[config.mk]
export PLATFORM = ihp-sg13g2
export DESIGN_NAME = gray_seg_scan_driver_flat
export DESIGN_NICKNAME = d
export VERILOG_FILES = /design/src/rtl/gray_seg_scan_driver_if.sv /design/src/rtl/gray_seg_scan_driver.sv /design/src/flat_wrapper.sv
export SDC_FILE = /design/constraint.sdc
export NUM_CORES = 1
export LEC_CHECK = 0
export ABC_CLOCK_PERIOD_IN_PS = 4450
export BUFFER_PORTS_ARGS = -buffer_cell sg13g2_buf_1
export CORE_AREA = 25 25 127 130
export CTS_BUF_LIST = sg13g2_buf_16
export CTS_CLUSTER_DIAMETER = 50
export CTS_CLUSTER_SIZE = 7
export DETAILED_ROUTE_END_ITERATION = 16
export DIE_AREA = 0 0 152 155
export GPL_TIMING_DRIVEN = 0
export PLACE_DENSITY = 0.67
export SYNTH_ARGS = -nofsm -noshare
export SYNTH_HDL_FRONTEND = slang
export SYNTH_SLANG_ARGS = --single-unit
[constraint.sdc]
create_clock -name clk -period 4.45 [get_ports clk]
set_input_delay 0.89 -clock clk [delete_from_list [all_inputs] [get_ports clk]]
set_output_delay 0.89 -clock clk [all_outputs]
set_load 0.02 [all_outputs]
[src/rtl/gray_seg_scan_driver_if.sv]
// Display-side bundle for gray_seg_scan_driver: digit codes and load strobe in,
// registered cathode/anode drive and scan index out.
interface gray_seg_scan_driver_if #(
  parameter int NUM_DIGITS = 4
);
  localparam int IDXW = (NUM_DIGITS > 1) ? $clog2(NUM_DIGITS) : 1;

  logic [4*NUM_DIGITS-1:0] code_in;
  logic                    gray_mode;
  logic                    load;
  logic [6:0]              seg_n;
  logic                    dp_n;
  logic [NUM_DIGITS-1:0]   an_n;
  logic [IDXW-1:0]         digit_idx;

  modport master (
    output code_in, gray_mode, load,
    input  seg_n, dp_n, an_n, digit_idx
  );

  modport slave (
    input  code_in, gray_mode, load,
    output seg_n, dp_n, an_n, digit_idx
  );
endinterface

[src/rtl/gray_seg_scan_driver.sv]
// Time-multiplexed common-anode seven-segment scanner with Gray/binary nibble decode.
// Optional macro LEADING_ZERO_BLANK_EN blanks leading zero digits (digit 0 always shown).
module gray_seg_scan_driver #(
  parameter int NUM_DIGITS  = 4,
  parameter int REFRESH_DIV = 100000
) (
  input logic                   clk,
  input logic                   rst_n,
  gray_seg_scan_driver_if.slave bus
);
  localparam int IDXW = (NUM_DIGITS > 1) ? $clog2(NUM_DIGITS) : 1;
  localparam int CNTW = $clog2(REFRESH_DIV);
  localparam logic [NUM_DIGITS-1:0] AN_ONE = NUM_DIGITS'(1);

  logic [CNTW-1:0]         cnt_reg, cnt_next;
  logic [IDXW-1:0]         digit_idx_reg, digit_idx_next;
  logic [4*NUM_DIGITS-1:0] data_reg;
  logic                    mode_reg;
  logic                    first_reg;
  logic [NUM_DIGITS-1:0]   an_n_reg;
  logic [6:0]              seg_n_reg;
  logic                    dp_n_reg;

  logic [4*NUM_DIGITS-1:0] src_data;
  logic                    src_mode;
  logic [3:0]              val [NUM_DIGITS];
  logic [3:0]              cur_val;
  logic                    blank_lz;

  function automatic logic [3:0] to_bin(input logic [3:0] g, input logic gm);
    logic [3:0] b;
    b[3] = g[3];
    b[2] = b[3] ^ g[2];
    b[1] = b[2] ^ g[1];
    b[0] = b[1] ^ g[0];
    return gm ? b : g;
  endfunction

  function automatic logic [6:0] seg_of(input logic [3:0] v);
    logic [3:0] d;
    d = (v > 4'd9) ? v - 4'd10 : v;
    case (d)
      4'd0:    return 7'b0000001;
      4'd1:    return 7'b1001111;
      4'd2:    return 7'b0010010;
      4'd3:    return 7'b0000110;
      4'd4:    return 7'b1001100;
      4'd5:    return 7'b0100100;
      4'd6:    return 7'b0100000;
      4'd7:    return 7'b0001111;
      4'd8:    return 7'b0000000;
      4'd9:    return 7'b0000100;
      default: return 7'h7F;
    endcase
  endfunction

  // On the very first edge after reset a simultaneous load is shown immediately.
  assign src_data = (first_reg && bus.load) ? bus.code_in   : data_reg;
  assign src_mode = (first_reg && bus.load) ? bus.gray_mode : mode_reg;

  generate
    for (genvar gi = 0; gi < NUM_DIGITS; gi++) begin : g_dec
      assign val[gi] = to_bin(src_data[4*gi +: 4], src_mode);
    end
  endgenerate

  always_comb begin
    cur_val = 4'd0;
    for (int k = 0; k < NUM_DIGITS; k++) begin
      if (digit_idx_reg == IDXW'(k)) cur_val = val[k];
    end
  end

`ifdef LEADING_ZERO_BLANK_EN
  logic [NUM_DIGITS-1:0] zero_from;

  // zero_from[k]: digit k and every higher digit decode to 0.
  generate
    for (genvar gi = 0; gi < NUM_DIGITS; gi++) begin : g_lz
      if (gi == NUM_DIGITS - 1) begin : g_top
        assign zero_from[gi] = (val[gi] == 4'd0);
      end else begin : g_mid
        assign zero_from[gi] = (val[gi] == 4'd0) && zero_from[gi+1];
      end
    end
  endgenerate

  always_comb begin
    blank_lz = 1'b0;
    for (int k = 1; k < NUM_DIGITS; k++) begin
      if (digit_idx_reg == IDXW'(k)) blank_lz = zero_from[k];
    end
  end
`else
  assign blank_lz = 1'b0;
`endif

  assign cnt_next       = (cnt_reg == CNTW'(REFRESH_DIV - 1)) ? '0 : cnt_reg + 1'b1;
  assign digit_idx_next = (digit_idx_reg == IDXW'(NUM_DIGITS - 1)) ? '0 : digit_idx_reg + 1'b1;

  always_ff @(posedge clk or negedge rst_n) begin
    if (!rst_n) begin
      cnt_reg       <= '0;
      digit_idx_reg <= '0;
      data_reg      <= '0;
      mode_reg      <= 1'b0;
      first_reg     <= 1'b1;
      an_n_reg      <= '1;
      seg_n_reg     <= 7'h7F;
      dp_n_reg      <= 1'b1;
    end else begin
      first_reg <= 1'b0;
      if (bus.load) begin
        data_reg <= bus.code_in;
        mode_reg <= bus.gray_mode;
      end
      cnt_reg <= cnt_next;
      if (cnt_next == '0) begin
        // Blanking cycle between digits suppresses ghosting while anodes switch.
        digit_idx_reg <= digit_idx_next;
        an_n_reg      <= '1;
        seg_n_reg     <= 7'h7F;
        dp_n_reg      <= 1'b1;
      end else begin
        an_n_reg <= ~(AN_ONE << digit_idx_reg);
        if (blank_lz) begin
          seg_n_reg <= 7'h7F;
          dp_n_reg  <= 1'b1;
        end else begin
          seg_n_reg <= seg_of(cur_val);
          dp_n_reg  <= (cur_val < 4'd10);
        end
      end
    end
  end

  assign bus.seg_n     = seg_n_reg;
  assign bus.dp_n      = dp_n_reg;
  assign bus.an_n      = an_n_reg;
  assign bus.digit_idx = digit_idx_reg;
endmodule

[src/flat_wrapper.sv]
// flat-port wrapper written by rule: the top's interface ports become plain ports
module gray_seg_scan_driver_flat 
#(
  parameter int NUM_DIGITS  = 4,
  parameter int REFRESH_DIV = 100000
)
  (clk, rst_n, bus_code_in, bus_gray_mode, bus_load, bus_seg_n, bus_dp_n, bus_an_n, bus_digit_idx);
  gray_seg_scan_driver_if #(.NUM_DIGITS(NUM_DIGITS)) bus_i ();
  input logic clk;
  input logic rst_n;
  input wire logic [$bits(bus_i.code_in)-1:0] bus_code_in;
  input wire logic [$bits(bus_i.gray_mode)-1:0] bus_gray_mode;
  input wire logic [$bits(bus_i.load)-1:0] bus_load;
  output wire logic [$bits(bus_i.seg_n)-1:0] bus_seg_n;
  output wire logic [$bits(bus_i.dp_n)-1:0] bus_dp_n;
  output wire logic [$bits(bus_i.an_n)-1:0] bus_an_n;
  output wire logic [$bits(bus_i.digit_idx)-1:0] bus_digit_idx;
  assign bus_i.code_in = bus_code_in;
  assign bus_i.gray_mode = bus_gray_mode;
  assign bus_i.load = bus_load;
  assign bus_seg_n = bus_i.seg_n;
  assign bus_dp_n = bus_i.dp_n;
  assign bus_an_n = bus_i.an_n;
  assign bus_digit_idx = bus_i.digit_idx;
  gray_seg_scan_driver #(.NUM_DIGITS(NUM_DIGITS), .REFRESH_DIV(REFRESH_DIV)) u_core (.clk(clk), .rst_n(rst_n), .bus(bus_i));
endmodule
After elaboration in Yosys (flattened, before gate mapping)
Memory sizes are Yosys's and may differ from the RTL's.
Cells that the tools add are included.
{"block": "classes", "add_sub_neg": 3, "order_cmp": 2, "n_eq_ne": 4, "n_shift": 1, "mux": 16, "bitwise_logic": 13, "n_reduce_logical": 3}
{"operator": "$mux 4", "count": 6}
{"operator": "$add 17x1->17 const B", "count": 1}
{"operator": "$eq 17x17->1 const B", "count": 1}
{"operator": "$logic_not 17->1", "count": 1}
{"operator": "$mux 17", "count": 1}
{"operator": "$mux 16", "count": 1}
{"operator": "$mux 3", "count": 4}
{"operator": "$xor 1x1->1", "count": 12}
{"operator": "$mux 7", "count": 1}
{"operator": "$eq 2x2->1 const B", "count": 2}
{"operator": "$gt 4x4->1 const B", "count": 1}
{"operator": "$lt 4x4->1 const B", "count": 1}
{"operator": "$not 4->4", "count": 1}
{"operator": "$shl 1x2->4 const A", "count": 1}
{"operator": "$sub 4x4->4 const B", "count": 1}
{"operator": "$add 2x1->2 const B", "count": 1}
{"operator": "$eq 2x1->1 const B", "count": 1}
{"operator": "$logic_not 2->1", "count": 1}
{"operator": "$mux 1", "count": 2}
{"operator": "$mux 2", "count": 1}
{"operator": "$logic_and 1x1->1", "count": 1}
{"block": "word_totals", "reg_bits": 49, "romBits": 112, "in_bits": 20, "out_inout_bits": 14, "wordCells": 51, "mem_count": 1}
{"memory": "(no name shown)", "words": 16, "width": 7, "read_ports": 1, "rd_ports_with_merged_regs": 0, "write_ports": 0, "line_no": "gray_seg_scan_driver.sv:42", "rtl": "case (d)"}

Logic depth before layout (Yosys ltp)
Gate-level depths: netlist (run 1).
An unclocked memory read counts as a cell.
{"block": "logic_depth", "depth_word": 14, "depth_mapped": 11, "depth_no_buf": 8}

Worst setup path after synthesis (run 1)
No wires, ideal clock.
{"block": "synth_timing", "path_kind": "input to register", "from": "input bus_load", "to": "register u_core.seg_n_reg[4], in the netlist u_core.bus.seg_n[4]", "setup_ns": 0.128, "arrival_time_ns": 2.171, "t_required_ns": 4.322, "path_slack_ns": 2.151, "stages": 11, "path_buffers": 3, "cell_sequence": "buf_16 nor2b_2 buf_8 buf_4 mux2_1 mux2_1 mux4_1 or2_1 mux2_1 inv_1 a21oi_1"}
{"block": "synth_via", "elab_chain_cells": 14, "elab_cells_between_ends": 28, "classes_between": "add/sub (1); order compare (1); mux (12); bitwise (12); reduce/logical (1); memory (1)"}
{"item": "from (decl)", "line_no": "flat_wrapper.sv:13", "rtl": "input wire logic [$bits(bus_i.load)-1:0] bus_load;"}
{"item": "$logic_and 1x1->1 *", "line_no": "gray_seg_scan_driver.sv:58, gray_seg_scan_driver.sv:59"}
{"item": "$mux 16", "line_no": "gray_seg_scan_driver.sv:58", "rtl": "assign src_data = (first_reg && bus.load) ? bus.code_in : data_reg;"}
{"item": "$xor 1x1->1", "line_no": "gray_seg_scan_driver.sv:33", "rtl": "b[2] = b[3] ^ g[2];"}
{"item": "$xor 1x1->1", "line_no": "gray_seg_scan_driver.sv:34", "rtl": "b[1] = b[2] ^ g[1];"}
{"item": "$xor 1x1->1", "line_no": "gray_seg_scan_driver.sv:35", "rtl": "b[0] = b[1] ^ g[0];"}
{"item": "$mux 3", "line_no": "gray_seg_scan_driver.sv:36", "rtl": "return gm ? b : g;"}
{"item": "$mux 4 (3 in a row)", "line_no": "gray_seg_scan_driver.sv:70", "rtl": "if (digit_idx_reg == IDXW'(k)) cur_val = val[k];"}
{"item": "$mux 4 *", "line_no": "gray_seg_scan_driver.sv:70"}
{"item": "$sub 4x4->4 / $gt 4x4->1 (equally long branches)", "line_no": "gray_seg_scan_driver.sv:41", "rtl": "d = (v > 4'd9) ? v - 4'd10 : v;"}
{"item": "$mux 4 *", "line_no": "gray_seg_scan_driver.sv:41"}
{"item": "$mem_v2 16x7 *"}
{"item": "$mux 7 *", "line_no": "gray_seg_scan_driver.sv:118", "rtl": "if (cnt_next == '0) begin"}
{"item": "to (signal assigned)", "line_no": "gray_seg_scan_driver.sv:130", "rtl": "seg_n_reg <= seg_of(cur_val);"}
{"item": "to (decl)", "line_no": "gray_seg_scan_driver.sv:21", "rtl": "logic [6:0] seg_n_reg;"}
Mark *: on every way between the ends. The rest lies on a longest branch, timed or not.
A chain may end at the register's enable or synchronous reset.

Final worst setup path (run 1)
Same ends and word-level chain as after synthesis.

==> results.json, run 1 <==
{
  "power.switching_uw": 228,
  "fp.dieArea_mm2": 0.0236,
  "die_y_um": 155,
  "grt_pass1_vias": 1925,
  "dp_slack_ps": 1260,
  "internal_power_mw": 1.02,
  "setup_slack_ps": 1430,
  "multiInputGateArea_mm2": 0.00210,
  "grt-ovfl-total": 0,
  "slew_violations": 0,
  "reg2reg_depth": 12,
  "crit_arrival_ps": 3050,
  "layout_common_cells": "50 x buf_1, 49 x dfrbpq_1, 40 x mux2_1, 26 x inv_1, 22 x xor2_1",
  "hold_start": "u_core.cnt_reg[4]",
  "path_max_fanout": 8,
  "worstSetupEndpointType": "flip-flop",
  "ys_ff_latch": 49,
  "die_w_um": 152,
  "drc_errors": 0,
  "cts_tree": "built",
  "num_rows": 27,
  "wl_per_cell_um": 25.0,
  "largest_reg_flops": 17,
  "cts_buffers": 9,
  "final_cell_area_mm2": 0.00554,
  "drv_fanout": 0,
  "drtPass1Iterations": 4,
  "finalCritPeriodShare": 0.678,
  "htreeDepth": 3,
  "drt_wl_total_um": 7290,
  "cts_buffer_depth": 2,
  "comb_power_share": 0.137,
  "fmax_ghz": 0.332,
  "slew_headroom": 0.890,
  "synthFlopType": "dfrbpq_1",
  "place_congestion": 0.480,
  "clkLatencyLatePin_ps": 160,
  "rsz0062_at_grt": "false",
  "fin_skew_ps": 2.09,
  "antenna_found_initial": 0,
  "clockRootBuffer": "buf_16",
  "ys_seq_area_frac": 0.504,
  "tns_ps": 0,
  "utilization": 0.536,
  "status": "finished clean",
  "crit_type": "primary input to flip-flop",
  "startpoint": "bus_load",
  "synth_area_mm2": 0.00476,
  "num_antenna_cells": 0,
  "initial_core_util": 0.461,
  "hold_viol": 0,
  "cts.sinks": 49,
  "p_per_area_mw_per_mm2": 225,
  "io_pins": 34,
  "syn_inst": 230,
  "num_tap_cells": 0,
  "grt_pass1_wl_um": 12100,
  "syn2layout_area_growth_pct": 16.4,
  "instances_no_fill": 292,
  "synth_nets": 250,
  "cts_setup_buffers": 0,
  "avgSynthCellArea_um2": 20.7,
  "grt_usage": 0.0455,
  "num-fill-cells": 573,
  "postCtsHoldBufs": 0,
  "p_total_mw": 1.25,
  "p_sw_frac": 0.183,
  "reg2reg_setup_slack_ps": 2340,
  "drive_above_1_share": 0.0651,
  "seqCellArea_mm2": 0.00240,
  "io_buffer_count": 32,
  "cp-start-kind": "primary input",
  "whs_ps": 279,
  "r2r_start": "u_core.first_reg",
  "grt_max_degree": 9,
  "dpl.cell_count": 276,
  "worstMarginPinSlew_ps": 276,
  "period_needed_ps": 3020,
  "ant_nets": 0,
  "routed_via_density": 5.74,
  "hp-class": "flip-flop to flip-flop",
  "nets": 307,
  "required_ps": 4490,
  "coreArea_mm2": 0.0103,
  "ys_warn_count": 1,
  "power.leakage_nw": 335,
  "reg2reg_to": "u_core.bus.seg_n[4]",
  "vias": 1677,
  "postPlaceCellArea_mm2": 0.00509,
  "first_iter_violations": 86,
  "cap_violations": 0,
  "ir_drop_mv": 2.98,
  "synth_cell_types": 31,
  "seqPwrFrac": 0.517,
  "cts_resized": 0,
  "clk_pin_slew_ps": 20,
  "pwr-share-clk": 0.346,
  "hpwl_um": 5600,
  "crit_end": "u_core.bus.seg_n[4]",
  "final_common_cell": "buf_1",
  "finalSetupViolCount": 0
}
[layer usage]
metal	up-vias	wire, µm	part of all wire	global-route usage
Metal4	0	81	0.011	0.00233
Metal3	13	3440	0.47	0.0775
Metal1	931	-	-	-
Metal2	733	3770	0.52	0.106
Metal5	-	0	0	0
[area by class of cell]
type	instances	share of cell area
sequential	49	0.433
timing repair buffer	46	0.0602
inverter	19	0.0187
clock buffer	9	0.0737
multi-input combinational	152	0.380
tie	1	0.00131
clock inverter	7	0.00688
buffer	9	0.0262
[worst min path at each step]
stage | to | slack (ps) | cells after the start
after floorplan | u_core.cnt_reg[4] | 260 | 1
after global placement | u_core.cnt_reg[3] | 270 | 1
after CTS | u_core.cnt_reg[4] | 280 | 1
final | u_core.cnt_reg[4] | 280 | 1
after detailed placement | u_core.cnt_reg[4] | 270 | 1
after global routing | u_core.cnt_reg[3] | 290 | 1
[synthesized netlist by cell type (4+ instances only)]
master	instances	share of area
dfrbpq_1	49	0.50
mux2_1	40	0.15
xor2_1	22	0.067
inv_1	19	0.022
xnor2_1	18	0.055
nand2_1	17	0.026
nor2_1	11	0.017
a21oi_1	5	0.0095
mux4_1	5	0.040
nand4_1	5	0.011
nor3_1	5	0.0095
buf_1	4	0.0061
nand3_1	4	0.0076
[cells by family (layout without fill, tap and decap cells)]
logic type,count (synthesis),in the layout,share of synthesized area
buffers and inverters,28,90,0.0522
other,1,1,0.00152
AOI/OAI and AO/OA,10,10,0.0213
and+or+nand+nor,56,56,0.102
xor gates and xnor gates,40,40,0.122
muxes,46,46,0.197
DFF,49,49,0.504
[critical path, stage by stage]
cell and delay (ps):
buf_16 50, buf_1 180, nor2b_2 170, buf_8 80
buf_1 210, buf_4 170, buf_1 250, mux2_1 220
mux2_1 120, mux4_1 300, or2_1 170, mux2_1 120
inv_1 50, a21oi_1 60
[power by group through the flow]
stage / combinational [mW] / clock (mW) / sequential (mW)
final: 0.171 / 0.431 / 0.645
after global routing: 0.190 / 0.454 / 0.648
after detailed placement: 0.172 / 0 / 0.649
after CTS: 0.173 / 0.439 / 0.645
after floorplan: 0.128 / 0 / 0.647
after global placement: 0.167 / 0 / 0.650
Note: power is estimated with default switching activity, not from simulation.
==> inputs of run 2 (changes only) <==
--- a/config.mk
+++ b/config.mk
@@ -5,7 +5,7 @@
 export SDC_FILE = /design/constraint.sdc
 export NUM_CORES = 1
 export LEC_CHECK = 0
-export ABC_CLOCK_PERIOD_IN_PS = 4450
+export ABC_CLOCK_PERIOD_IN_PS = 2700
 export BUFFER_PORTS_ARGS = -buffer_cell sg13g2_buf_1
 export CORE_AREA = 25 25 127 130
 export CTS_BUF_LIST = sg13g2_buf_16
@@ -14,7 +14,7 @@
 export DETAILED_ROUTE_END_ITERATION = 16
 export DIE_AREA = 0 0 152 155
 export GPL_TIMING_DRIVEN = 0
-export PLACE_DENSITY = 0.67
+export PLACE_DENSITY = 0.7
 export SYNTH_ARGS = -nofsm -noshare
 export SYNTH_HDL_FRONTEND = slang
 export SYNTH_SLANG_ARGS = --single-unit
==> constraint.sdc (replaced) <==
create_clock -name clk -period 2.7 [get_ports clk]
set_input_delay 0.54 -clock clk [delete_from_list [all_inputs] [get_ports clk]]
set_output_delay 0.54 -clock clk [all_outputs]
set_load 0.02 [all_outputs]
==> run 2 against run 1 <==
Against the previous run: core utilization is essentially flat; global-route usage down 0.13 points; sequential share of layout area about the same; largest cell class unchanged; largest power group unchanged; highest routed layer unchanged.
==> results.json, run 2 (same netlist as run 1, synthesis figures left out) <==
{
  "r2r_start": "u_core.first_reg",
  "drc_errors": 0,
  "grt_max_degree": 9,
  "drt_wl_total_um": 7140,
  "fin_skew_ps": 1.04,
  "io_buffer_count": 32,
  "cp_slowest_stage_delay_ps": 300,
  "antenna_found_initial": 0,
  "num-fill-cells": 564,
  "comb_power_share": 0.137,
  "drv_fanout": 0,
  "path_max_fanout": 8,
  "cp-start-kind": "primary input",
  "dp_slack_ps": -175,
  "reg2reg_depth": 12,
  "status": "finished clean",
  "hp-class": "flip-flop to flip-flop",
  "slew_violations": 0,
  "metal4_usage": 0,
  "seqPwrFrac": 0.518,
  "layout_common_cells": "49 x dfrbpq_1, 48 x buf_1, 40 x mux2_1, 26 x inv_1, 22 x xor2_1",
  "clockRootBuffer": "buf_16",
  "grt_pass1_vias": 1878,
  "hpwl_um": 5620,
  "rsz0062_at_grt": "false",
  "die_w_um": 152,
  "vias": 1680,
  "finalSetupViolCount": 0,
  "finalCritPeriodShare": 0.933,
  "worstMarginPinSlew_ps": 251,
  "slowest_stage": "mux4_1",
  "power.leakage_nw": 335,
  "reg2reg_to": "u_core.bus.seg_n[5]",
  "worstSetupEndpointType": "flip-flop",
  "clkLatencyLatePin_ps": 160,
  "cts_buffer_depth": 2,
  "fmax_ghz": 0.397,
  "slew_headroom": 0.900,
  "final_common_cell": "dfrbpq_1",
  "grt_use_metal2": 0.106,
  "cp_cell_sequence": "buf_16, buf_1, nor2b_2, buf_8, buf_2, mux2_2, buf_8, buf_1, nand2_1, xnor2_1, mux4_1, xnor2_1, mux2_1, a21oi_2",
  "p_sw_frac": 0.182,
  "utilization": 0.536,
  "nets": 307,
  "p_per_area_mw_per_mm2": 370,
  "crit_type": "primary input to flip-flop",
  "syn2layout_area_growth_pct": 16.5,
  "grt_pass1_wl_um": 11700,
  "io_pins": 34,
  "power.switching_uw": 373,
  "routed_via_density": 5.75,
  "place_congestion": 0.478,
  "htreeDepth": 3,
  "cts_tree": "built",
  "hold-path-cell-count": 1,
  "cts.sinks": 49,
  "internal_power_mw": 1.68,
  "first_iter_violations": 126,
  "grt_usage": 0.0442,
  "cap_violations": 0,
  "largest_reg_flops": 17,
  "required_ps": 2740,
  "hold_start": "u_core.cnt_reg[4]",
  "grt_util_metal3": 0.0743,
  "clk_pin_slew_ps": 20,
  "period_needed_ps": 2520,
  "num_rows": 27,
  "ant_nets": 0,
  "num_antenna_cells": 0,
  "fp.dieArea_mm2": 0.0236,
  "hold_end": "u_core.cnt_reg[4]",
  "crit_arrival_ps": 2550,
  "wl_per_cell_um": 24.5,
  "coreArea_mm2": 0.0103,
  "reg2reg_setup_slack_ps": 750,
  "postCtsHoldBufs": 0,
  "grt.busiest_layer": "Metal2",
  "die_y_um": 155,
  "hold_viol": 0,
  "grt-ovfl-total": 0,
  "cts_buffers": 9,
  "drtPass1Iterations": 4,
  "ir_drop_mv": 2.53,
  "initial_core_util": 0.461,
  "drive_above_1_share": 0.0719,
  "num_tap_cells": 0,
  "pwr-share-clk": 0.346,
  "setup_slack_ps": 182
}
[run 2: changes by cell type in the layout (fill, tap and decap cells not counted)]
cell / previous run / this run
buf_1: 50 / 48
buf_2: 1 / 3
[run 2: through the flow]
step	instance area [µm²]	instances	total power, mW	hold slack, ps	setup TNS, ps
after floorplan	4760	230	1.28	260	0
after global placement	4990	262	1.34	272	0
after detailed placement	5090	276	1.35	274	-629
after CTS	5540	292	2.07	283	0
after global routing	5540	292	2.12	301	0
final	5540	292	2.05	277	0
[run 2: power by group through the flow]
stage          Combinational [mW]  Clock (mW)  Sequential (mW)
4_1_cts                     0.285       0.723             1.06
2_1_floorplan               0.212           0             1.07
3_5_place_dp                0.284           0             1.07
3_3_place_gp                0.274           0             1.07
6_report                    0.281       0.710             1.06
5_1_grt                     0.309       0.746             1.07
[run 2: area by class of cell]
class,count,area (µm²),share of cell area
Inverter,19,103,0.0187
Timing Repair Buffer,46,337,0.0609
Clock inverter,7,38.1,0.00687
Multi-Input combinational cell,152,2100,0.380
Clock buffer,9,408,0.0736
Buffer,9,145,0.0262
Tie cell,1,7.26,0.00131
Sequential cell,49,2400,0.433
[run 2: worst max-delay path, delay by kind of cell]
kind | cells | cell delay [ps]
multiplexers | 3 | 700
buffers and inverters | 6 | 700
AO/OA/AOI/OAI | 1 | 50
XOR/XNOR | 2 | 300
AND/OR/NAND/NOR | 2 | 250
[run 2: worst max path at each step]
stage | start | cells after the start | end
2_1_floorplan | bus_load | 11 | u_core.bus.seg_n[4]
3_3_place_gp | bus_load | 11 | u_core.bus.seg_n[4]
3_5_place_dp | bus_load | 14 | u_core.bus.seg_n[4]
4_1_cts | bus_load | 14 | u_core.bus.seg_n[4]
5_1_grt | bus_load | 14 | u_core.bus.seg_n[5]
6_report | bus_load | 14 | u_core.bus.seg_n[5]
[run 2: timing repair]
item	in CTS	in global routing
endpoints found under the setup margin	0	5
setup buffers	0	0
resized for setup	0	2
[run 2: metal layers]
layer	vias up	wire, µm	part of all wire
Metal1	935	-	-
Metal3	15	3430	0.48
Metal4	0	91	0.013
Metal2	730	3620	0.51
Metal5	-	0	0
==> inputs of run 3 (changes only) <==
--- a/config.mk
+++ b/config.mk
@@ -7,12 +7,13 @@
 export LEC_CHECK = 0
 export ABC_CLOCK_PERIOD_IN_PS = 2700
 export BUFFER_PORTS_ARGS = -buffer_cell sg13g2_buf_1
-export CORE_AREA = 25 25 127 130
+export CORE_AREA = 20 20 122 125
 export CTS_BUF_LIST = sg13g2_buf_16
 export CTS_CLUSTER_DIAMETER = 50
 export CTS_CLUSTER_SIZE = 7
 export DETAILED_ROUTE_END_ITERATION = 16
-export DIE_AREA = 0 0 152 155
+export DIE_AREA = 0 0 142 145
+export GPL_ROUTABILITY_DRIVEN = 1
 export GPL_TIMING_DRIVEN = 0
 export PLACE_DENSITY = 0.7
 export SYNTH_ARGS = -nofsm -noshare
==> run 3 against run 2 <==
Against the previous run: fmax increased by 0.70%; sequential cell count stayed put; highest routed layer unchanged; sequential share of layout area unchanged; critical path depth unchanged; setup slack gained 17 ps; final cell count unchanged; core utilization shrank 0.25 points; clock power barely moved; wire length fell by 3.2%; largest cell class unchanged; register-to-register slack about the same; clock-buffer cell count did not move; largest power group unchanged; first-iteration DRC count is 6.3% higher.
==> results.json, run 3 (same netlist as run 1, synthesis figures left out) <==
{
  "rsz0062_at_grt": "false",
  "pwr-share-clk": 0.346,
  "die_w_um": 142,
  "num_tap_cells": 0,
  "dp_slack_ps": -126,
  "antenna_found_initial": 0,
  "coreArea_mm2": 0.0104,
  "grt_usage": 0.0495,
  "cts.sinks": 49,
  "num_antenna_cells": 0,
  "vias": 1659,
  "drc_errors": 0,
  "drv_fanout": 0,
  "path_max_fanout": 8,
  "io_buffer_count": 32,
  "wl_per_cell_um": 23.7,
  "drive_above_1_share": 0.0719,
  "grt-ovfl-total": 0,
  "power.leakage_nw": 340,
  "routed_via_density": 5.68,
  "drt_wl_total_um": 6910,
  "postCtsHoldBufs": 0,
  "crit_arrival_ps": 2540,
  "metal4_length_um": 17,
  "fin_skew_ps": 2.05,
  "p_per_area_mw_per_mm2": 370,
  "io_pins": 34,
  "reg2reg_to": "u_core.bus.seg_n[3]",
  "fmax_ghz": 0.400,
  "dr_wl_metal3_um": 3340,
  "hp-class": "flip-flop to flip-flop",
  "hold-path-cell-count": 1,
  "reg2reg_depth": 9,
  "layout_common_cells": "49 x dfrbpq_1, 48 x buf_1, 40 x mux2_1, 26 x inv_1, 22 x xor2_1",
  "nets": 307,
  "comb_power_share": 0.136,
  "clkLatencyLatePin_ps": 160,
  "ant_nets": 0,
  "cp-start-kind": "primary input",
  "slew_headroom": 0.899,
  "reg2reg_setup_slack_ps": 750,
  "initial_core_util": 0.458,
  "cap_violations": 0,
  "seqCellArea_mm2": 0.00240,
  "required_ps": 2740,
  "drtPass1Iterations": 4,
  "ir_drop_mv": 2.55,
  "crit_type": "primary input to flip-flop",
  "htreeDepth": 3,
  "hold_start": "u_core.cnt_reg[4]",
  "finalCritPeriodShare": 0.926,
  "multiInputGateArea_mm2": 0.00210,
  "worstMarginPinSlew_ps": 254,
  "cts_buffer_depth": 2,
  "hpwl_um": 5300,
  "internal_power_mw": 1.68,
  "r2r_start": "u_core.cnt_reg[0]",
  "clk_pin_slew_ps": 20,
  "period_needed_ps": 2500,
  "fp.dieArea_mm2": 0.0206,
  "largest_reg_flops": 17,
  "place_congestion": 0.495,
  "power.switching_uw": 374,
  "num_rows": 27,
  "dpl.cell_count": 276,
  "wl_metal2_um": 3560,
  "finalSetupViolCount": 0,
  "cts_buffers": 9,
  "die_y_um": 145,
  "slew_violations": 0,
  "setup_slack_ps": 199,
  "first_iter_violations": 134,
  "instances_no_fill": 292,
  "p_sw_frac": 0.182,
  "grt_pass1_vias": 1831,
  "grt_pass1_wl_um": 11200,
  "hold_end": "u_core.cnt_reg[4]",
  "hold_viol": 0,
  "seqPwrFrac": 0.518,
  "worstSetupEndpointType": "flip-flop",
  "status": "finished clean",
  "num-fill-cells": 553,
  "grt_max_degree": 9,
  "cts_tree": "built",
  "clockRootBuffer": "buf_16",
  "final_common_cell": "dfrbpq_1",
  "syn2layout_area_growth_pct": 16.5
}
-- run 3: cell counts in the layout (fill, tap and decap cells not counted) --
Identical to the previous run, type by type.
-- run 3: worst max path at each step --
stage / startpoint / to
finish: bus_load / u_core.bus.seg_n[5]
global placement: bus_load / u_core.bus.seg_n[4]
detailed placement: bus_load / u_core.bus.seg_n[4]
global route: bus_load / u_core.bus.seg_n[5]
CTS: bus_load / u_core.bus.seg_n[4]
floorplan: bus_load / u_core.bus.seg_n[4]
-- run 3: layout make-up --
cell class | instances | area share
Clock buffer | 9 | 0.0736
Inverter | 19 | 0.0187
Clock inverter | 7 | 0.00687
Timing Repair Buffer | 46 | 0.0609
Sequential cell | 49 | 0.433
Buffer | 9 | 0.0262
Tie cell | 1 | 0.00131
Multi-Input combinational cell | 152 | 0.380
-- run 3: what timing repair did --
| action | in CTS | in global routing |
|---|---|---|
| endpoints found under the setup margin | 0 | 5 |
| setup buffers | 0 | 0 |
| resized for setup | 0 | 2 |
-- run 3: power groups by stage --
stage / Clock, mW / Sequential [mW] / Combinational, mW
6_report: 0.712 / 1.06 / 0.279
5_1_grt: 0.753 / 1.07 / 0.306
4_1_cts: 0.725 / 1.06 / 0.283
3_5_place_dp: 0 / 1.07 / 0.282
3_3_place_gp: 0 / 1.07 / 0.273
2_1_floorplan: 0 / 1.07 / 0.212
-- run 3: critical path, stage by stage --
cell and delay [ps]:
buf_16 50, buf_1 180, nor2b_2 170, buf_8 80
buf_2 150, mux2_2 240, buf_8 90, buf_1 140
nand2_1 80, xnor2_1 110, mux4_1 290, xnor2_1 200
mux2_1 150, a21oi_2 50
-- run 3: layer usage --
layer	track usage	share of wire
Metal3	0.0848	0.48
Metal2	0.116	0.51
Metal4	0	0.0025
Metal5	0	0
-- run 3: metrics by stage --
step / utilization / setup TNS (ps) / hold slack [ps] / total power [mW] / instance area, µm²
CTS: 0.534 / 0 / 283 / 2.07 / 5540
floorplan: - / 0 / 260 / 1.28 / 4760
global route: 0.534 / 0 / 298 / 2.13 / 5540
finish: 0.534 / 0 / 280 / 2.05 / 5540
detailed placement: 0.491 / -384 / 274 / 1.35 / 5090
global placement: 0.481 / 0 / 271 / 1.34 / 4990
